`src/rtl/gpu_decode_issue.sv`:
```
// Decode-and-issue stage: field split, control strobes, load scoreboard and registered output.
// Optional build macro GPU_DECODE_SCOREBOARD_EN enables the load scoreboard and hazard stalling.
module gpu_decode_issue #(
    parameter int REG_W = 4,
    parameter int IMM_W = 16,
    parameter int PC_W  = 16,
    localparam int NUM_REGS = 2**REG_W,
    localparam int INSTR_W  = 4 + 3*REG_W + IMM_W
) (
    input  logic                clk,
    input  logic                rst,
    input  logic                in_valid,
    output logic                in_ready,
    input  logic [INSTR_W-1:0]  in_instr,
    input  logic [PC_W-1:0]     in_pc,
    output logic                out_valid,
    input  logic                out_ready,
    output logic [3:0]          out_opcode,
    output logic [REG_W-1:0]    out_rd,
    output logic [REG_W-1:0]    out_rs1,
    output logic [REG_W-1:0]    out_rs2,
    output logic [IMM_W-1:0]    out_imm,
    output logic [PC_W-1:0]     out_pc,
    output logic                out_we,
    output logic                out_mem_rd,
    output logic                out_mem_wr,
    output logic                out_branch,
    output logic                out_jump,
    output logic                out_illegal,
    input  logic                wb_valid,
    input  logic [REG_W-1:0]    wb_rd,
    output logic [NUM_REGS-1:0] busy_regs,
    output logic [7:0]          illegal_count
);
    localparam logic [3:0] OP_NOP = 4'd0, OP_ADD = 4'd1, OP_SUB = 4'd2, OP_MOV = 4'd3,
                           OP_LDR = 4'd4, OP_STR = 4'd5, OP_BEQ = 4'd6, OP_JMP = 4'd7;

    typedef struct packed {
        logic [3:0]       opcode;
        logic [REG_W-1:0] rd;
        logic [REG_W-1:0] rs1;
        logic [REG_W-1:0] rs2;
        logic [IMM_W-1:0] imm;
        logic [PC_W-1:0]  pc;
        logic             we;
        logic             mem_rd;
        logic             mem_wr;
        logic             branch;
        logic             jump;
        logic             illegal;
    } dec_t;

    function automatic logic [7:0] sat_inc(input logic [7:0] v);
        return (v == 8'hFF) ? v : v + 8'd1;
    endfunction

    dec_t       dec_p0, dec_p1;
    logic       vld_p1;
    logic       use_rs1, use_rs2, hazard, accept;

    // Stage p0: combinational decode of the incoming word
    always_comb begin
        dec_p0         = '0;
        dec_p0.opcode  = in_instr[INSTR_W-1 -: 4];
        dec_p0.rd      = in_instr[INSTR_W-5 -: REG_W];
        dec_p0.rs1     = in_instr[INSTR_W-5-REG_W -: REG_W];
        dec_p0.rs2     = in_instr[IMM_W+REG_W-1 -: REG_W];
        dec_p0.imm     = in_instr[IMM_W-1:0];
        dec_p0.pc      = in_pc;
        use_rs1        = 1'b0;
        use_rs2        = 1'b0;
        case (dec_p0.opcode)
            OP_NOP: ;
            OP_ADD, OP_SUB: begin dec_p0.we = 1'b1; use_rs1 = 1'b1; use_rs2 = 1'b1; end
            OP_MOV: dec_p0.we = 1'b1;
            OP_LDR: begin dec_p0.we = 1'b1; dec_p0.mem_rd = 1'b1; use_rs1 = 1'b1; end
            OP_STR: begin dec_p0.mem_wr = 1'b1; use_rs1 = 1'b1; use_rs2 = 1'b1; end
            OP_BEQ: begin dec_p0.branch = 1'b1; use_rs1 = 1'b1; use_rs2 = 1'b1; end
            OP_JMP: dec_p0.jump = 1'b1;
            default: dec_p0.illegal = 1'b1;
        endcase
    end

`ifdef GPU_DECODE_SCOREBOARD_EN
    logic [NUM_REGS-1:0] busy_q, pend, wb_mask, set_mask;

    // A writeback landing this cycle bypasses its pending bit
    assign wb_mask  = NUM_REGS'(wb_valid) << wb_rd;
    assign pend     = busy_q & ~wb_mask;
    assign hazard   = (use_rs1 && pend[dec_p0.rs1]) || (use_rs2 && pend[dec_p0.rs2]) ||
                      (dec_p0.we && pend[dec_p0.rd]);
    assign set_mask = NUM_REGS'(accept && dec_p0.mem_rd) << dec_p0.rd;

    always_ff @(posedge clk) begin
        if (rst) busy_q <= '0;
        else     busy_q <= (busy_q & ~wb_mask) | set_mask;
    end

    assign busy_regs = busy_q;
`else
    logic unused_sb;
    assign unused_sb = ^{wb_valid, wb_rd, use_rs1, use_rs2};
    assign hazard    = 1'b0;
    assign busy_regs = '0;
`endif

    assign in_ready = (!vld_p1 || out_ready) && !hazard;
    assign accept   = in_valid && in_ready;

    // Stage p1: output register
    always_ff @(posedge clk) begin
        if (rst) begin
            vld_p1        <= 1'b0;
            dec_p1        <= '0;
            illegal_count <= '0;
        end else if (accept) begin
            vld_p1 <= 1'b1;
            dec_p1 <= dec_p0;
            if (dec_p0.illegal) illegal_count <= sat_inc(illegal_count);
        end else if (out_ready) begin
            vld_p1 <= 1'b0;
        end
    end

    assign out_valid   = vld_p1;
    assign out_opcode  = dec_p1.opcode;
    assign out_rd      = dec_p1.rd;
    assign out_rs1     = dec_p1.rs1;
    assign out_rs2     = dec_p1.rs2;
    assign out_imm     = dec_p1.imm;
    assign out_pc      = dec_p1.pc;
    assign out_we      = dec_p1.we;
    assign out_mem_rd  = dec_p1.mem_rd;
    assign out_mem_wr  = dec_p1.mem_wr;
    assign out_branch  = dec_p1.branch;
    assign out_jump    = dec_p1.jump;
    assign out_illegal = dec_p1.illegal;
endmodule

```
`config.mk`:
```
export PLATFORM = ihp-sg13g2
export DESIGN_NAME = gpu_decode_issue
export DESIGN_NICKNAME = d
export VERILOG_FILES = /design/src/rtl/gpu_decode_issue.sv
export SDC_FILE = /design/constraint.sdc
export NUM_CORES = 1
export LEC_CHECK = 0
export BUFFER_PORTS_ARGS = -buffer_cell sg13g2_buf_2
export CORE_MARGIN = 25
export CORE_UTILIZATION = 35
export CTS_CLUSTER_SIZE = 5
export DETAILED_ROUTE_END_ITERATION = 6
export SLEW_MARGIN = 25
export SYNTH_ARGS = -nofsm -noshare
export SYNTH_HDL_FRONTEND = slang
export SYNTH_SLANG_ARGS = --single-unit
```
`constraint.sdc`:
```
create_clock -name clk -period 1.95 [get_ports clk]
set_clock_uncertainty 0.05 [all_clocks]
set_input_delay 0.2925 -clock clk [delete_from_list [all_inputs] [get_ports clk]]
set_output_delay 0.2925 -clock clk [all_outputs]
set_load 0.03 [all_outputs]
```
== Word level (Yosys, flattened, before mapping) ==
Cells that the tools add are included.
Word-level totals
  output and inout port bits: 80
  flip-flop bits (word level): 63
  logic and storage cells: 41
  bits of input ports: 57
Cells by class
  reduce and logical (&&, ||, !) cells: 8
  add/sub/neg operators: 1
  eq/ne operators: 8
  mux-type cells: 8
  bitwise gates (word level): 2
Operators with widths (number)
  4-bit by 3-bit == test with 1-bit output (second input constant): 4
  8-bit by 1-bit adder with 8-bit output (second input constant): 1
  4-bit by 2-bit == test with 1-bit output (second input constant): 2
  8-bit == test (second input constant): 1
  1-bit two-way mux: 8
  8-bit OR reduction: 1
  4-bit by 1-bit == test with 1-bit output (second input constant): 1
  4-bit logical NOT: 1
  4-bit OR reduction: 1
  3-bit AND reduction: 1
  1-bit inverter: 2
  2-bit nonzero test: 1
  1-bit logical AND: 1
  1-bit logical NOT: 1
  1-bit logical OR: 1

== Logic depth before layout (Yosys ltp) ==
Gate-level depths: netlist (run 1).
  depth in word-level cells: 4
  gate-level depth with buffers: 7
  depth with buffers taken out: 5

== Worst setup path before layout (run 1) ==
No wires, ideal clock.
  path kind: reg-to-reg
  from: reg illegal_count[3]
  to: reg illegal_count[6]
  library setup time: 0.138 ns
  arrival: 0.974 ns
  setup slack: 0.788 ns
  period minus slack after synthesis: 1.162 ns
  cell stages (with the launch flop): 6
  buffers on the path: 1
  required time: 1.762 ns
  cell sequence: dfrbpq_1 -> and4_1 -> and4_1 -> buf_8 -> nand3_1 -> a221oi_1
Between the ends
  word-level cells in the longest chain between the ends: 3
  elaborated cells between the ends (all ways): 4
  those cells by class: add/sub (1); eq/ne (1); bitwise (1); reduce/logical (1)
Ends and longest elaborated chain
  start: declaration: line 33  | output logic [7:0] illegal_count
  start signal: assignment: line 119  | if (dec_p0.illegal) illegal_count <= sat_inc(illegal_count);
  parallel branches: the longest is 3 deep, another holds 8-bit by 1-bit adder with 8-bit output
Several ways; the timed one is not identified.
A chain may end at the register's enable or synchronous reset.

== Worst setup path in the final report (run 1) ==
  from: reg vld_p1, in the netlist out_valid
  to: reg dec_p1, in the netlist out_pc[2]
Between the ends
  word-level cells in the longest chain between the ends: 3
Ends and longest elaborated chain
  start: declaration: line 58  | logic vld_p1;
  start signal: assignment: line 113  | vld_p1 <= 1'b0;
  start signal: assignment: line 117  | vld_p1 <= 1'b1;
  start signal: assignment: line 121  | vld_p1 <= 1'b0;
  1-bit logical NOT: line 107  | assign in_ready = (!vld_p1 || out_ready) && !hazard;
  1-bit logical OR: line 107
  1-bit logical AND: line 108  | assign accept = in_valid && in_ready;
  end signal: assignment: line 118  | dec_p1 <= dec_p0;
  end: declaration: line 57  | dec_t dec_p0, dec_p1;
No other way between the ends.

==> run metrics, run 1 <==
status complete, but fails checks; failing checks max-fanout violations; crit path buf inv count 3; Initial Utilization ~36%; Max-slew headroom 88.6%; wire per inst 23.1 µm; PortBufs around 120; Ys Warns 1; clock tree buffer depth 2; worst vdd rail ir drop 0.00761 V; largest net degree at the start of global routing 17; CP required 2.10 ns; crit path time final 1.25 ns; TritonCTS clock tree done; Horiz. Die Dim 171 µm; clk sinks 62; Iter 0 DRT Violations 84; CP max stage cell dfrbpq_1; Mapped Avg Cell Area 16.3 µm²; Gate Count Post-Synth 311; final design utilization 49.8%; DR pass1 iterations 4; tap cells 0; Hold Startpoint in_instr[0]; Die H 171 µm; via count roughly 2400; Fin. Hold Viols 0; Post-CTS Setup Inserts 0; gr usage total 5.64%; Hold WC Path Type primary input to register; sequential share of the synthesized area about 60%; worst skew pair latency roughly 0.33 ns; flops & latches, synth 62; num rows 31; most used cell, CP nand2_1; post-cts sizing count 0; crit path max fanout 8; Top Ports between 100 and 150; core area about 14000 µm²; # nets final around 570; Pins Over Slew Limit 0; initial antenna violation count 0; Leakage roughly 470 nW; FF-to-FF Start out_valid; layout cell share with drive strength beyond 1 27.5%; period utilization a little under two thirds; vias in the first global route 2601; worst path cell trace nor2b_2 -> inv_2 -> nand2_1 -> buf_2 -> buf_1 -> nand2_1 -> a21oi_1; first-pass GRT wire length approximately 18000 µm; Via-to-Cell Ratio 4.69; crit path launch type register; GR Overflow Total 0; hold slack 0.0794 ns; synth unique cells 25; Clock Pin Slew Worst Setup and Hold Paths around 0.03 ns; root buf cell buf_4; Setup-failing EPs final 0; critical path class register to register; Hold Path Sink out_imm[0]; Cell Area, Synth roughly 5100 µm²; Area Overhead vs Synth 37.8%; worst hold stages 3; Final ANT Viol Nets 0; # hold bufs at CTS 0; crit-path max cell delay 0.19 ns; fmax roughly 800 MHz; total inserted antenna cells 0; slew at the pin closest to its max-slew limit about 0.29 ns; cts bufs inserted 17; die area 29100 µm²; Crit. End Element register; max-cap viol count 0; Routability Congestion between 0.5 and 0.6; family with the most delay on the worst path buffers and inverters; Post-Route WL between 10000 and 15000 µm; Pwr Total between 0.003 and 0.004 W; reg2reg setup slack around 0.7 ns; unrepaired setup endpoints after global routing false; Residual DRC 0; CTS HTree Levels 4; setup tns final 0 ns; Arr. time, crit path 1.40 ns; max-fanout violation count 1; Reg-to-Reg End out_pc[2]; dpl hpwl 9890 µm; cell depth of the worst flop-to-flop path 7; pwr dens 438 nW/µm²
worst register-to-register path, stage delays in order, from the launching register on:
cell	delay [ns]
dfrbpq_1	0.19
nor2b_2	0.17
inv_2	0.06
nand2_1	0.12
buf_2	0.16
buf_1	0.18
nand2_1	0.09
a21oi_1	0.08
cell type report:
class	instances	area [µm²]
clock buffer	17	392
clock inverter	2	10.9
fill	860	7060
inverter	8	45.4
multi-input combinational	202	1690
sequential	62	3040
tie	78	566
timing repair buffer	143	1260
flip-flops by register name, indices dropped and copies added, names as in the netlist, 3 cells and up:
name / flops
out_rd: 4
out_rs1: 4
out_pc: 16
out_rs2: 4
illegal_count: 8
out_opcode: 3
out_imm: 16
per-layer routing:
layer | GRT usage [%] | wire length, µm | vias up
Metal3 | 9.55 | 5550 | 12
Metal5 | 0 | 0 | -
Metal4 | 0 | 53 | 0
Metal1 | - | - | 1369
Metal2 | 13.4 | 6200 | 1020
cell usage after synthesis (all sizes together):
cell      n  area (µm²)
inv       8        45.4
a221oi    2        29.0
nand3     3        27.2
nand3b    1        12.7
buf      37         298
and3      1        12.7
and2      1        9.07
mux2      1        18.1
xnor2     2        29.0
o21ai     2        18.1
nand4     3        32.7
nor2b     5        49.0
tiehi     1        7.26
a21oi    58         526
dfrbpq   62        3040
and4      3        43.5
nor3      4        36.3
tielo     1        7.26
nand2   107         777
nor4      1        10.9
nor2      8        58.1
kinds of logic (layout without fill, tap and decap cells):
group	Yosys count	after routing	share of synthesized area (%)
buf+inv	45	170	6.75
compound gates	62	62	11.3
other cells	2	78	0.286
simple gates	137	137	21.0
mux	1	1	0.357
flops	62	62	59.7
xor+xnor	2	2	0.571
report_power, final:
group	total (W)	switching [W]	internal (W)
combinational	0.000280	0.000185	0.0000954
clock	0.000975	0.000355	0.000620
sequential	0.00181	0.0000187	0.00179
worst max path at each step:
stage                                 from  cells past startpoint  slack (ns)               end
after floorplan           illegal_count[3]                      5        0.79  illegal_count[6]
final                            out_valid                      7        0.70         out_pc[2]
after detailed placement         out_ready                      8        0.57         out_pc[2]
after global placement           out_ready                      8        0.59         out_pc[3]
after CTS                        out_valid                      7        0.67         out_pc[2]
after global routing             out_valid                      7        0.51         out_pc[2]
metrics by stage:
| step | instances | cell area, µm² | setup slack (ns) |
|---|---|---|---|
| after floorplan | 387 | 5640 | 0.788 |
| after global placement | 493 | 6600 | 0.585 |
| after detailed placement | 493 | 6600 | 0.568 |
| after CTS | 512 | 7010 | 0.667 |
| after global routing | 512 | 7010 | 0.514 |
| final | 512 | 7010 | 0.703 |
cell usage in the layout (no fill, tap or decap), types with 4 or more instances in the layout:
cell type	netlist	layout
nor2_1	8	8
a21oi_1	58	58
nor3_1	4	4
nor2b_1	4	4
inv_1	7	9
buf_8	1	16
dfrbpq_1	62	62
nand2_1	107	107
buf_1	29	21
tielo	1	16
buf_2	7	121
tiehi	1	62
Note: power is estimated with default switching activity, not from simulation.
==> run 2, diff against run 1 <==
ABC_AREA = 1   (was not set)
clock period = 1.3 ns   (was 1.95 ns; I/O delays follow)
==> run metrics, run 2 <==
Gate Count Post-Synth 315 (+1.3%); cts bufs inserted 17 (unchanged); largest net degree at the start of global routing 17 (unchanged); Via-to-Cell Ratio 4.66 (-0.71%); Die H 171 µm (+0.10%); # nets final 589 (+3.5%); gr usage total 5.62% (-0.015 points); Area Overhead vs Synth 41.3%; pre-CTS setup slack 0.0837 ns (-0.484 ns); Hold WC Path Type primary input to register; # fillers 839 (-2.4%); period utilization 88.7% (+25 points); Top Ports 137 (unchanged); commonest non-fill, non-tap cell in the layout buf_2; Mapped Avg Cell Area 16.2 µm² (-0.99%); clock power share 30.9% (-0.9 points); crit path to illegal_count[4]; clk sinks 62 (unchanged); layout cell share with drive strength beyond 1 28.0% (+0.47 points); max-fanout violation count 1 (unchanged); Max-slew headroom 92.6% (+3.9 points); tap cells 0 (unchanged); area share of the leading cell type in the synthesized netlist 59.6% (-0.17 points); Initial Utilization 36.3% (+0.10 points); worst vdd rail ir drop 0.0129 V (+69%); status complete, but fails checks; Fin. Hold Viols 0 (unchanged); most frequent cell after synthesis dfrbpq_1; setup tns final 0 ns (unchanged); cell depth of the worst flop-to-flop path 7 (unchanged); Clock Pin Slew Worst Setup and Hold Paths 0.03 ns (about the same); GR Overflow Total 0 (unchanged); Routability Congestion 0.529 (-6.4%); post-route setup slack 0.146 ns (-0.557 ns); combinational fraction of design power 10.7% (+1.6 points); dpl hpwl 9870 µm (-0.19%); root buf cell buf_4; synth top area cells dfrbpq_1 60%, a21oi_1 10%, o21ai_1 8.4%; Ys Warns 1 (unchanged); post-placement cell count 506 (+2.6%); register area 3040 µm² (unchanged); vias in the first global route 2641 (+1.5%); crit path time final 1.15 ns (-0.0930 ns); Pwr Total 0.00472 W (+54%); slew at the pin closest to its max-slew limit 0.187 ns (-0.0986 ns); core area 14100 µm² (unchanged); Residual DRC 0 (unchanged); Horiz. Die Dim 171 µm (+0.10%); pwr dens 655 nW/µm² (+50%); total inserted antenna cells 0 (unchanged); unrepaired setup endpoints after global routing false; Cell Area, Synth 5100 µm² (+0.29%); first-pass GRT wire length 17600 µm (-0.85%); critical path class register to register; num rows 31 (unchanged); via count 2477 (+3.2%); Int Power 0.00382 W (+52%); Setup-failing EPs final 0 (unchanged); fmax 867 MHz (+8.1%); worst skew pair latency 0.33 ns (about the same); Arr. time, crit path 1.31 ns (-0.09 ns); Post-Route WL 11900 µm (+0.82%); Reg-to-Reg End illegal_count[4]; sequential share of power 58.3% (-0.8 points); crit path launch illegal_count[2]; crit path launch type register; fin cells 532 (+3.9%); synth unique cells 23 (-8.0%); cell taking the most area after synthesis dfrbpq_1; die area 29100 µm² (+0.21%); DR pass1 iterations 4 (unchanged); flops & latches, synth 62 (unchanged); Multi-input gate area 1460 µm² (-14%); ys flop type dfrbpq_1; Crit. End Element register; failing checks max-fanout violations; max-cap viol count 0 (unchanged); CTS HTree Levels 4 (unchanged); Final ANT Viol Nets 0 (unchanged); Leakage 464 nW (-1.3%); reg2reg setup slack 0.15 ns (-0.56 ns); wire per inst 22.4 µm (-3.0%); clock tree buffer depth 2 (unchanged); FF-to-FF Start illegal_count[2]; most frequent cells in the layout 120 x buf_2, 62 x dfrbpq_1, 62 x tiehi; Pins Over Slew Limit 0 (unchanged); post-cts sizing count 0 (unchanged); net switching power 0.000895 W (+60%); initial antenna violation count 0 (unchanged); synth cell count leaders 62 x dfrbpq_1, 57 x a21oi_1, 56 x inv_1; crit path max fanout 5 (-3); CP required 1.45 ns (-0.65 ns); Switching Share 19.0% (+0.76 points); TritonCTS clock tree done; sequential share of the synthesized area 59.6% (-0.17 points); PortBufs 115 (unchanged); Iter 0 DRT Violations 92 (+9.5%); final design utilization 51.2% (+1.4 points)
run 2: logic make-up after synthesis:
kind of cell    count (synthesis)  synth area share, %
flops                          62                 59.6
compound gates                108                 19.6
xor+xnor                        4                 1.14
simple gates                   47                 7.83
buf+inv                        92                 11.5
other cells                     2                0.285
run 2: what timing repair did:
item	4_1_cts	5_1_grt
hold endpoints to repair	0	7
setup endpoints to repair	0	2
setup buffers	0	1
hold buffers	0	6
run 2: worst min-delay path by stage:
| stage | from | endpoint | slack [ns] | cells past startpoint |
|---|---|---|---|---|
| after floorplan | rst | illegal_count[7] | 0.20 | 1 |
| after global placement | out_rs2[2] | out_rs2[2] | 0.22 | 2 |
| after detailed placement | out_imm[14] | out_imm[14] | 0.23 | 2 |
| after CTS | in_instr[20] | out_rs1[0] | 0.004 | 3 |
| after global routing | in_instr[26] | out_rd[2] | 0.00006 | 3 |
| final | in_pc[3] | out_pc[3] | 0.02 | 3 |
run 2: per-layer routing:
| metal | GRT usage (%) | wire, µm | vias up |
|---|---|---|---|
| Metal3 | 8.49 | 4990 | 18 |
| Metal1 | - | - | 1403 |
| Metal4 | 0 | 88 | 0 |
| Metal2 | 14.7 | 6820 | 1056 |
| Metal5 | 0 | 0 | - |
run 2: area by class of cell:
class                           instances  area share [%]
Clock buffer                           17            5.44
Clock inverter                          2           0.151
Inverter                               57            4.33
Multi-Input combinational cell        159            20.3
Sequential cell                        62            42.2
Tie cell                               78            7.86
Timing Repair Buffer                  157            19.8
run 2: through the flow:
| step | hold slack (ns) | cell area, µm² |
|---|---|---|
| after floorplan | 0.198 | 5650 |
| after global placement | 0.224 | 6700 |
| after detailed placement | 0.228 | 6700 |
| after CTS | 0.00350 | 7100 |
| after global routing | 0.0000620 | 7200 |
| final | 0.0242 | 7200 |
run 2: critical path, cell delays in order, from the launching register on:
cell      delay [ns]
dfrbpq_1        0.22
nand3_1         0.15
nor3_2          0.14
nand4_1         0.17
buf_1           0.11
nand2_2         0.06
nand2_1         0.07
a21oi_2         0.06
run 2: power by group through the flow:
| stage | sequential [W] | clock [W] | combinational (W) |
|---|---|---|---|
| finish | 0.00275 | 0.00146 | 0.000506 |
| global route | 0.00276 | 0.00159 | 0.000562 |
| CTS | 0.00275 | 0.00150 | 0.000499 |
| detailed placement | 0.00278 | 0 | 0.000497 |
| global placement | 0.00277 | 0 | 0.000493 |
| floorplan | 0.00288 | 0 | 0.000189 |
==> run 3, diff against run 2 <==
CELL_PAD_IN_SITES_DETAIL_PLACEMENT = 0   (was not set)
CELL_PAD_IN_SITES_GLOBAL_PLACEMENT = 2   (was not set)
CORE_UTILIZATION = 29   (was 35)
PLACE_DENSITY_LB_ADDON = 0.1   (was not set)
==> run metrics, run 3 (same netlist as run 2, synthesis figures left out) <==
status complete, but fails checks; failing checks max-fanout violations; max-fanout violation count 1 (unchanged); cts bufs inserted 17 (unchanged); Residual DRC 0 (unchanged); max-cap viol count 0 (unchanged); Area Overhead vs Synth 46.4%; DP Area 6720 µm² (+0.38%); initial antenna violation count 0 (unchanged); reg2reg setup slack 0.19 ns (+0.04 ns); pre-CTS setup slack 0.0941 ns (+0.0103 ns); hold slack 0.0145 ns (-0.00971 ns); core area 17000 µm² (+21%); Horiz. Die Dim 183 µm (+7.0%); die area 33300 µm² (+14%); PortBufs 115 (unchanged); Routability Congestion 0.540 (+2.1%); Via-to-Cell Ratio 4.56 (-2.1%); most frequent cells in the layout 125 x buf_2, 62 x dfrbpq_1, 62 x tiehi; GR Overflow Total 0 (unchanged); Arr. time, crit path 1.27 ns (-0.04 ns); tap cells 0 (unchanged); Clock Pin Slew Worst Setup and Hold Paths 0.03 ns (about the same); post-route setup slack 0.186 ns (+0.0396 ns); fmax 898 MHz (+3.6%); Leakage 626 nW (+35%); Top Ports 137 (unchanged); period utilization 85.7% (-3.0 points); Fin. Hold Viols 0 (unchanged); Hold WC Path Type primary input to register; Setup-failing EPs final 0 (unchanged); gr usage total 5.23% (-0.39 points); Post-Route WL 12900 µm (+8.2%); Pwr Total 0.00477 W (+1.1%); crit path time final 1.11 ns (-0.0396 ns); Max-slew headroom 91.9% (-0.64 points); largest net degree at the start of global routing 17 (unchanged); DR pass1 iterations 4 (unchanged); Die H 183 µm (+7.0%); clock tree buffer depth 2 (unchanged); crit path max fanout 8 (+3); vias in the first global route 2593 (-1.8%); Design Area, Final 7470 µm² (+3.7%); dpl hpwl 10600 µm (+7.3%); Final ANT Viol Nets 0 (unchanged); root buf cell buf_4; Post-CTS Setup Inserts 0 (unchanged); layout cell share with drive strength beyond 1 28.2% (+0.15 points); Crit. End Element register; Iter 0 DRT Violations 69 (-25%); total inserted antenna cells 0 (unchanged); unrepaired setup endpoints after global routing false; setup tns final 0 ns (unchanged); worst vdd rail ir drop 0.00635 V (-51%); num rows 34 (+9.7%); pwr dens 639 nW/µm² (-2.4%); Pins Over Slew Limit 0 (unchanged); post-cts sizing count 0 (unchanged); first-pass GRT wire length 18700 µm (+6.4%); Initial Utilization 30.1% (-6.2 points); crit path launch type register; wire per inst 23.5 µm (+5.2%); CP required 1.45 ns (about the same); TritonCTS clock tree done; # nets final 604 (+2.5%); commonest non-fill, non-tap cell in the layout buf_2; # fillers 1092 (+30%); via count 2493 (+0.65%); critical path class register to register; slew at the pin closest to its max-slew limit 0.202 ns (+0.0160 ns); clk sinks 62 (unchanged); CTS HTree Levels 4 (unchanged); worst skew pair latency 0.33 ns (about the same)
==> run 3: repair_timing <==
action                     CTS  global route
hold buffers                 3            18
hold endpoints to repair     6            18
setup endpoints to repair    0             0
==> run 3: stage by stage <==
step / utilization [%] / std cells
global placement: 39.6 / 507
detailed placement: 39.6 / 507
global route: 44.0 / 547
finish: 44.0 / 547
CTS: 42.3 / 529
floorplan: - / 391
==> run 3: worst paths after layout <==
path         cells past startpoint               end              from
max                              7  illegal_count[5]  illegal_count[2]
min                              3         out_pc[7]          in_pc[7]
max reg2reg                      7  illegal_count[5]  illegal_count[2]
min reg2reg                      2        out_imm[1]        out_imm[1]
==> run 3: critical path, stage by stage, from the launching register on <==
cell	delay, ns
dfrbpq_1	0.22
nand3_1	0.14
nor3_2	0.11
nand4_1	0.11
buf_2	0.14
nand2_2	0.07
nand2_1	0.08
a21oi_2	0.06
==> run 3: cell type report <==
type                       instances  area (µm²)  area share, %
sequential                        62        3040           40.7
timing repair buffer             172        1690           22.6
multi-input combinational        159        1460           19.5
tie                               78         566           7.58
clock buffer                      17         392           5.25
inverter                          57         312           4.18
clock inverter                     2        10.9          0.146
==> run 3: routing by layer <==
metal   vias to the layer above  wire [µm]  GRT usage (%)
Metal1                     1432          -              -
Metal2                     1055       6600           12.1
Metal3                        6       6260           9.12
Metal4                        0         10              0
Metal5                        -          0              0
==> run 3: report_power, final <==
part	switching, W	internal [W]	total [W]
combinational	0.000340	0.000201	0.000541
sequential	0.0000349	0.00272	0.00275
clock	0.000546	0.000930	0.00148
